**config.mk**
```make
export PLATFORM = ihp-sg13g2
export DESIGN_NAME = state_probe_bank_flat
export DESIGN_NICKNAME = d
export VERILOG_FILES = /design/src/rtl/state_probe_bank_if.sv /design/src/rtl/state_probe_bank.sv /design/src/flat_wrapper.sv
export SDC_FILE = /design/constraint.sdc
export NUM_CORES = 2
export LEC_CHECK = 0
export ABC_CLOCK_PERIOD_IN_PS = 12990
export BUFFER_PORTS_ARGS = -buffer_cell sg13g2_buf_1
export CORE_MARGIN = 20
export CORE_UTILIZATION = 62
export CTS_CLUSTER_DIAMETER = 120
export CTS_CLUSTER_SIZE = 8
export DETAILED_ROUTE_END_ITERATION = 8
export GPL_ROUTABILITY_DRIVEN = 0
export PLACE_DENSITY = 0.88
export SETUP_SLACK_MARGIN = 0.2
export SYNTH_ARGS = -nofsm -noshare
export SYNTH_HDL_FRONTEND = slang
export SYNTH_SLANG_ARGS = --single-unit
```
**constraint.sdc**
```tcl
create_clock -name clk -period 12.99 [get_ports clk]
set_clock_uncertainty 0.2 [all_clocks]
set_input_delay 1.9485 -clock clk [delete_from_list [all_inputs] [get_ports clk]]
set_output_delay 1.9485 -clock clk [all_outputs]
set_load 0.005 [all_outputs]
```
**src/rtl/state_probe_bank_if.sv**
```systemverilog
// rtl/state_probe_bank_if.sv - readout word stream handshake bundle
interface state_probe_bank_if #(
  parameter int OUT_WIDTH = 16
);
  logic                 out_valid;
  logic                 out_ready;
  logic [OUT_WIDTH-1:0] out_data;
  logic                 out_last;

  modport master (
    output out_valid,
    output out_data,
    output out_last,
    input  out_ready
  );

  modport slave (
    input  out_valid,
    input  out_data,
    input  out_last,
    output out_ready
  );
endinterface

```
**src/rtl/state_probe_bank.sv**
```systemverilog
// rtl/state_probe_bank.sv - live neuron state bits with snapshot readout as a word stream
module state_probe_bank #(
  parameter int NUM_NEURON      = 256,
  parameter int NEURON_ID_WIDTH = 8,
  parameter int TEN_DATA_WIDTH  = 2,
  parameter int OUT_WIDTH       = 16,
  parameter int UPDATE_MODE     = 0
) (
  input  logic                       clk,
  input  logic                       reset,
  input  logic                       cfg_we,
  input  logic [NEURON_ID_WIDTH:0]   cfg_active,
  input  logic                       spike_valid,
  input  logic [NEURON_ID_WIDTH-1:0] spike_id,
  input  logic [TEN_DATA_WIDTH-1:0]  spike_val,
  input  logic                       rd_req,
  state_probe_bank_if.master         out_if,
  output logic                       rd_done,
  output logic                       busy,
  output logic [15:0]                flip_count
);

  localparam int AW    = NEURON_ID_WIDTH + 1;
  localparam int NWMAX = (NUM_NEURON + OUT_WIDTH - 1) / OUT_WIDTH;
  localparam int PW    = NWMAX * OUT_WIDTH;
  localparam logic [AW-1:0] MAX_ACT = AW'(NUM_NEURON);

  typedef enum logic [1:0] {IDLE, SNAP, STREAM, DONE} state_t;

  state_t                st, st_nxt;
  logic [NUM_NEURON-1:0] live, shadow;
  logic [AW-1:0]         active, nwords, widx, widx_inc, nwords_calc;
  logic                  cfg_apply, spike_acc, spike_chg, new_bit, xfer;

  // Bits past the active count read as zero, including the padding of the last word.
  function automatic logic [OUT_WIDTH-1:0] word_of(input logic [NUM_NEURON-1:0] src,
                                                   input logic [AW-1:0] w,
                                                   input logic [AW-1:0] act);
    logic [PW-1:0]        padded;
    logic [OUT_WIDTH-1:0] r;
    padded = PW'(src) >> (32'(w) * 32'(OUT_WIDTH));
    for (int b = 0; b < OUT_WIDTH; b++) begin
      r[b] = padded[b] && ((32'(w) * 32'(OUT_WIDTH) + 32'(b)) < 32'(act));
    end
    return r;
  endfunction

  assign cfg_apply   = cfg_we && (st == IDLE);
  assign spike_acc   = spike_valid && ({1'b0, spike_id} < active) && !cfg_apply;
  assign xfer        = out_if.out_valid && out_if.out_ready;
  assign widx_inc    = widx + 1'b1;
  assign nwords_calc = AW'((32'(active) + 32'(OUT_WIDTH) - 32'd1) / 32'(OUT_WIDTH));

  always_comb begin
    new_bit   = 1'b0;
    spike_chg = 1'b0;
    if (UPDATE_MODE == 0) begin
      new_bit   = ~live[spike_id];
      spike_chg = spike_acc && (spike_val != '0);
    end else begin
      new_bit   = spike_val[0];
      spike_chg = spike_acc && (live[spike_id] != spike_val[0]);
    end
  end

  always_ff @(posedge clk or posedge reset) begin
    if (reset) st <= IDLE;
    else       st <= st_nxt;
  end

  always_comb begin
    st_nxt  = st;
    busy    = (st != IDLE);
    rd_done = (st == DONE);
    case (st)
      IDLE:    if (rd_req) st_nxt = SNAP;
      SNAP:    st_nxt = (nwords_calc == '0) ? DONE : STREAM;
      STREAM:  if (xfer && out_if.out_last) st_nxt = DONE;
      DONE:    st_nxt = IDLE;
      default: st_nxt = IDLE;
    endcase
  end

  // The snapshot cycle restarts the flip count, but its own spike still counts.
  always_ff @(posedge clk or posedge reset) begin
    if (reset) begin
      live       <= '1;
      active     <= MAX_ACT;
      flip_count <= 16'd0;
    end else if (cfg_apply) begin
      live       <= '1;
      active     <= (cfg_active > MAX_ACT) ? MAX_ACT : cfg_active;
      flip_count <= 16'd0;
    end else begin
      if (spike_chg) live[spike_id] <= new_bit;
      if (st == SNAP)
        flip_count <= {15'd0, spike_chg};
      else if (spike_chg && (flip_count != 16'hFFFF))
        flip_count <= flip_count + 16'd1;
    end
  end

  // Word 0 is built from the live array in SNAP so it is valid the very next cycle.
  always_ff @(posedge clk or posedge reset) begin
    if (reset) begin
      shadow           <= '1;
      nwords           <= '0;
      widx             <= '0;
      out_if.out_valid <= 1'b0;
      out_if.out_last  <= 1'b0;
      out_if.out_data  <= '0;
    end else begin
      case (st)
        SNAP: begin
          shadow <= live;
          nwords <= nwords_calc;
          widx   <= '0;
          if (nwords_calc != '0) begin
            out_if.out_valid <= 1'b1;
            out_if.out_data  <= word_of(live, '0, active);
            out_if.out_last  <= (nwords_calc == AW'(1));
          end
        end
        STREAM: begin
          if (xfer) begin
            if (out_if.out_last) begin
              out_if.out_valid <= 1'b0;
              out_if.out_last  <= 1'b0;
              out_if.out_data  <= '0;
              widx             <= '0;
            end else begin
              widx            <= widx_inc;
              out_if.out_data <= word_of(shadow, widx_inc, active);
              out_if.out_last <= (widx_inc == nwords - 1'b1);
            end
          end
        end
        default: ;
      endcase
    end
  end

endmodule

```
**src/flat_wrapper.sv**
```systemverilog
// flat-port wrapper written by rule: the top's interface ports become plain ports
module state_probe_bank_flat 
#(
  parameter int NUM_NEURON      = 256,
  parameter int NEURON_ID_WIDTH = 8,
  parameter int TEN_DATA_WIDTH  = 2,
  parameter int OUT_WIDTH       = 16,
  parameter int UPDATE_MODE     = 0
)
  (clk, reset, cfg_we, cfg_active, spike_valid, spike_id, spike_val, rd_req, rd_done, busy, flip_count, out_if_out_valid, out_if_out_data, out_if_out_last, out_if_out_ready);
  state_probe_bank_if #(.OUT_WIDTH(OUT_WIDTH)) out_if_i ();
  input  logic clk;
  input  logic reset;
  input  logic cfg_we;
  input  logic [NEURON_ID_WIDTH:0] cfg_active;
  input  logic spike_valid;
  input  logic [NEURON_ID_WIDTH-1:0] spike_id;
  input  logic [TEN_DATA_WIDTH-1:0] spike_val;
  input  logic rd_req;
  output logic rd_done;
  output logic busy;
  output logic [15:0] flip_count;
  output wire logic [$bits(out_if_i.out_valid)-1:0] out_if_out_valid;
  output wire logic [$bits(out_if_i.out_data)-1:0] out_if_out_data;
  output wire logic [$bits(out_if_i.out_last)-1:0] out_if_out_last;
  input wire logic [$bits(out_if_i.out_ready)-1:0] out_if_out_ready;
  assign out_if_out_valid = out_if_i.out_valid;
  assign out_if_out_data = out_if_i.out_data;
  assign out_if_out_last = out_if_i.out_last;
  assign out_if_i.out_ready = out_if_out_ready;
  state_probe_bank #(.NUM_NEURON(NUM_NEURON), .NEURON_ID_WIDTH(NEURON_ID_WIDTH), .TEN_DATA_WIDTH(TEN_DATA_WIDTH), .OUT_WIDTH(OUT_WIDTH), .UPDATE_MODE(UPDATE_MODE)) u_core (.clk(clk), .reset(reset), .cfg_we(cfg_we), .cfg_active(cfg_active), .spike_valid(spike_valid), .spike_id(spike_id), .spike_val(spike_val), .rd_req(rd_req), .out_if(out_if_i), .rd_done(rd_done), .busy(busy), .flip_count(flip_count));
endmodule
```
[Word level (Yosys, flattened, before mapping)]
Index checks and enable logic that the tools add are counted.
Storage, ports and cells
  register bits after elaboration: 575
  bits of input ports: 25
  output and inout bits: 36
Operators by class
  add/sub/neg operators: 20
  $lt $le $gt $ge: 36
  eq/ne operators: 11
  shift operators: 1
  muxes and demuxes: 30
  bitwise gates (word level): 1
  reductions and logical operators: 53
Operators by type and width (count)
  256-bit 2-to-1 mux: 2
  32-bit by 9-bit < comparator with 1-bit output: 15
  256-bit bitwise mux: 1
  256-bit by 13-bit >> shifter with 16-bit output: 1
  13-bit by 4-bit adder with 14-bit output, second input constant: 8
  16-bit 2-to-1 mux: 6
  4-bit by 9-bit < comparator with 1-bit output, first input constant: 8
  13-bit by 3-bit adder with 14-bit output, second input constant: 4
  1-bit logical AND: 40
  3-bit by 9-bit < comparator with 1-bit output, first input constant: 4
  16-bit case mux with 2 select lines: 1
  13-bit by 2-bit adder with 14-bit output, second input constant: 2
  9-bit 2-to-1 mux: 3
  1-bit by 9-bit < comparator with 1-bit output, first input constant: 2
  2-bit by 9-bit < comparator with 1-bit output, first input constant: 2
  9-bit case mux with 2 select lines: 1
  16-bit by 1-bit adder with 16-bit output, second input constant: 1
  16-bit != test, second input constant: 1
  13-bit by 1-bit adder with 14-bit output, second input constant: 1
  13-bit by 9-bit < comparator with 1-bit output: 1
  13-bit by 1-bit subtractor with 13-bit output, second input constant: 1
  9-bit by 5-bit adder with 10-bit output, second input constant: 1
  9-bit by 1-bit adder with 9-bit output, second input constant: 1
  9-bit by 1-bit == test with 1-bit output, second input constant: 1
  other kinds (26): 44

[Longest topological paths before layout]
  depth after elaboration: 9
  mapped depth: 14
  mapped depth without buffers: 7

[Least setup slack after synthesis]
Ideal clock, no wire load.
  path type: input-to-reg
  start: in spike_id[5]
  end: reg u_core.live[27]
  data arrival time: 3.166 ns
  slack: 9.507 ns
  stages: 12
  path buffers: 6
  cells stage by stage: buf_8 -> buf_16 -> a221oi_1 -> buf_2 -> and2_1 -> a221oi_1 -> buf_4 -> buf_16 -> buf_8 -> nor4_1 -> mux2_1 -> and2_1
On the way
  word-level cells in the longest chain between the ends: 7
RTL lines
  start, declared: RTL line flat_wrapper.sv:17  | input logic [NEURON_ID_WIDTH-1:0] spike_id;
  8-bit by 9-bit < comparator with 1-bit output (not written as such) or 8-bit by 1-bit >= comparator with 1-bit output (tied branches): RTL line state_probe_bank.sv:95  | if (spike_chg) live[spike_id] <= new_bit;
  1-bit logical AND (not written as such): RTL line state_probe_bank.sv:95
  1-bit 2-to-1 mux (not written as such): RTL line state_probe_bank.sv:95
  1-bit demux with 8-bit select: RTL line state_probe_bank.sv:95
  256-bit bitwise mux: RTL line state_probe_bank.sv:95
  256-bit 2-to-1 mux: RTL line state_probe_bank.sv:95
  256-bit 2-to-1 mux: RTL line state_probe_bank.sv:90  | end else if (cfg_apply) begin
  end signal, assigned by index: RTL line state_probe_bank.sv:95
  end, declared: RTL line state_probe_bank.sv:31  | logic [NUM_NEURON-1:0] live, shadow;
Several ways; a longest one is shown, not always the timed one. The select of a mux whose other input is x is not followed.
A chain may end at the register's enable or synchronous reset.

[Final worst setup path]
  start: in spike_id[0]
  end: reg u_core.live[188]
Same word-level chain as after synthesis.

==> qor.txt <==
status -> finished with violations
failing checks -> max-fanout violations
initial core utilization -> 63.0%
ANT nets after route -> 0
Skew-Pair Late Insertion Delay -> 0.34 ns
Hold Fails Final Rpt -> 0
CP max FO -> 8
Clock Sink Count -> 572
Yosys reg bits -> 572
Yosys cell types -> 39
Final period util -> 44.0%
area share of the largest cell type after synthesis -> 49.2%
top cells by area, synth -> dfrbpq_1 49%, mux2_1 9.8%, a21oi_1 5.4%
setup TNS -> 0 ns
Min-Delay Path Class -> reg2reg
wire length on Metal4 -> 24.1 mm
Worst Hold Depth -> 2
reg-to-reg endpoint -> u_core.live[175]
Worst Hold Endpoint -> u_core.out_if.out_data[0]
Levels on crit path -> 14
Sequential Power Share -> 48.0%
worst path arrival time -> 5.70 ns
via count -> 29000
die area -> 118000 um2
# DRC -> 0
Crit path top cell by count -> buf_1
commonest non-fill, non-tap cell in the layout -> dfrbpq_1
most frequent cells in the layout -> 572 x dfrbpq_1, 494 x buf_1, 337 x a21oi_1
deepest clock path buffer count -> 3
final wirelength -> 151 mm
drt via density -> 8.82
Buf+Inv Stages, Crit Path -> 8
Post-Place Cells -> 3186
core area -> 90400 um2
delay-heaviest family, CP -> buffers and inverters
startpoint types -> input pin
half-perimeter wire length after placement -> 111 mm
internal power -> 4020 uW
Inserted Diodes -> 0
Root Buffer -> buf_16
Layout Nets -> 3302
RSZ-0062 raised after global routing -> false
Die Y -> 343 um
gr usage total -> 16.2%
worst flop-to-flop path startpoint -> u_core.st[1]
final setup violating endpoints -> 0
average size of a mapped cell -> 18.7 um2
syn nets -> 3070
slowest CP cell -> buf_1
Worst slew margin -> 68.8%
FMAX -> 0.175 GHz
Synth Instances -> 3045
P per Cell Area -> 87.5 nW/um2
GR Overflow Total -> 0
fraction of layout cells with a size suffix above 1 -> 4.23%
IO Pins -> 61
Worst setup EP type -> flop
Synth area leader -> dfrbpq_1
drt pass-1 iters -> 6
R2R setup slack -> 9.73 ns
min Tclk post-route -> 5.71 ns
DR iter-0 viols -> 3698
Worst Tran Pin Value -> 0.784 ns
Lkg Pwr -> 2.33 uW
CTS Buf Count -> 89
number of global-route vias before repair -> 26300
hold buffer count at cts -> 0
Reg clk slew, reported paths -> 0.02 ns
CP max stage delay -> 0.48 ns
WP data required -> 12.98 ns
# Max-Cap Violations -> 0
pins over their fanout limit -> 1
worst vdd ir -> 3.57 mV
Net Switching -> 1310 uW
WL Metal3 -> 62.8 mm
pin count of the biggest net entering global routing -> 17
Top Metal Used -> Metal5
PostCTS Resize Cnt -> 0
Post-Layout Cell Count -> 3284
r2r worst-path depth -> 12
global-route wire length before repair -> 218 mm
Comb pwr share -> 21.1%
register area share after synthesis -> 49.2%
tapcell count -> 0
switch share -> 24.5%
post-synthesis cell area -> 57000 um2
wire per inst -> 45.9 um
antenna violations before repair -> 0
CTS tree -> built
H-tree depth -> 4
Worst Hold Launch -> u_core.out_if.out_data[0]
Area Growth Syn to Fin -> 6.82%
die span in x -> 343 um
clock share of power -> 30.9%
Slew Limit Fails -> 0
Critical Path, Cell by Cell -> buf_1, buf_1, buf_1, buf_1, buf_1, mux2_1, mux4_1, nand2b_1, nand4_1, a221oi_1, buf_1, buf_1, buf_1, a21oi_1
number of core rows -> 79
I/O Buffers -> 60
Post-CTS Setup Repair Bufs -> 0
crit path kind -> in2reg
Yosys warnings -> 1
Routed Metal2 length -> 61.1 mm
cells in the mapped netlist (all sizes together):
cell and number:
dfrbpq 572, buf 353, a21oi 338, o21ai 311, mux2 309, nor3 298
nand2 133, nor2 113, nor4 91, mux4 79, nand2b 51, inv 48
a22oi 47, and2 41, a221oi 40, or2 33, xnor2 33, nand3 32
nor2b 32, nand4 30, a21o 18, and3 12, nand3b 11, and4 7
or3 6, xor2 4, or4 3
state kept, by name, indices dropped and copies added (netlist names):
register                 cells
u_core.out_if.out_data      16
u_core.active                9
u_core.flip_count           16
u_core.shadow              256
u_core.st                    2
u_core.widx                  9
u_core.live                256
u_core.nwords                6
u_core.out_if.out_valid      1
u_core.out_if.out_last       1
power groups by stage:
stage	Clock (uW)	Sequential, uW	Combinational [uW]
floorplan	0	2620	889
global placement	0	2570	1030
detailed placement	0	2570	1070
CTS	1620	2560	1080
global route	1680	2560	1180
finish	1640	2560	1130
final cells by class:
class	count	area (um2)
multi-input combinational	2072	24600
timing repair buffer	494	3590
inverter	48	281
clock inverter	1	10.9
fill	3633	29600
sequential	572	28000
clock buffer	97	4400
worst register-to-register path, delay by kind of cell (launching register included):
kind | cells | stage delay, ns
simple gates | 2 | 0.69
compound gates | 2 | 0.14
buf+inv | 8 | 1.89
flops | 1 | 0.22
cells by family (layout without fill, tap and decap cells):
family / count (synthesis) / in the layout / synth area share, %
AOI/OAI and AO/OA: 754 / 754 / 12.7
and+or+nand+nor: 893 / 893 / 14.4
buffers and inverters: 401 / 640 / 7.71
muxes: 388 / 388 / 15.1
DFF: 572 / 572 / 49.2
xor gates and xnor gates: 37 / 37 / 0.943
metal layers:
layer	vias up	GRT usage (%)
Metal2	13500	38.0
Metal4	246	3.95
Metal5	-	0.424
Metal1	12000	-
Metal3	3190	24.1
metrics by stage:
step	utilization (%)	area [um2]	setup WS [ns]	power [uW]	hold WS, ns
2_1_floorplan	-	57000	1.03	3510	0.0737
3_5_place_dp	62.4	56400	7.18	3640	0.0920
6_report	67.3	60900	7.28	5330	0.100
3_3_place_gp	62.4	56400	7.35	3600	0.0821
4_1_cts	67.3	60900	7.40	5260	0.102
5_1_grt	67.3	60900	7.10	5420	0.121
worst max path at each step:
stage,startpoint,end,slack [ns]
6_report,spike_id[0],u_core.live[188],7.28
5_1_grt,spike_id[0],u_core.live[254],7.10
4_1_cts,spike_id[0],u_core.live[254],7.40
3_5_place_dp,spike_id[0],u_core.live[13],7.18
3_3_place_gp,spike_id[0],u_core.live[252],7.35
2_1_floorplan,reset,u_core.active[0],1.03
Power figures use the tool's default switching activity.
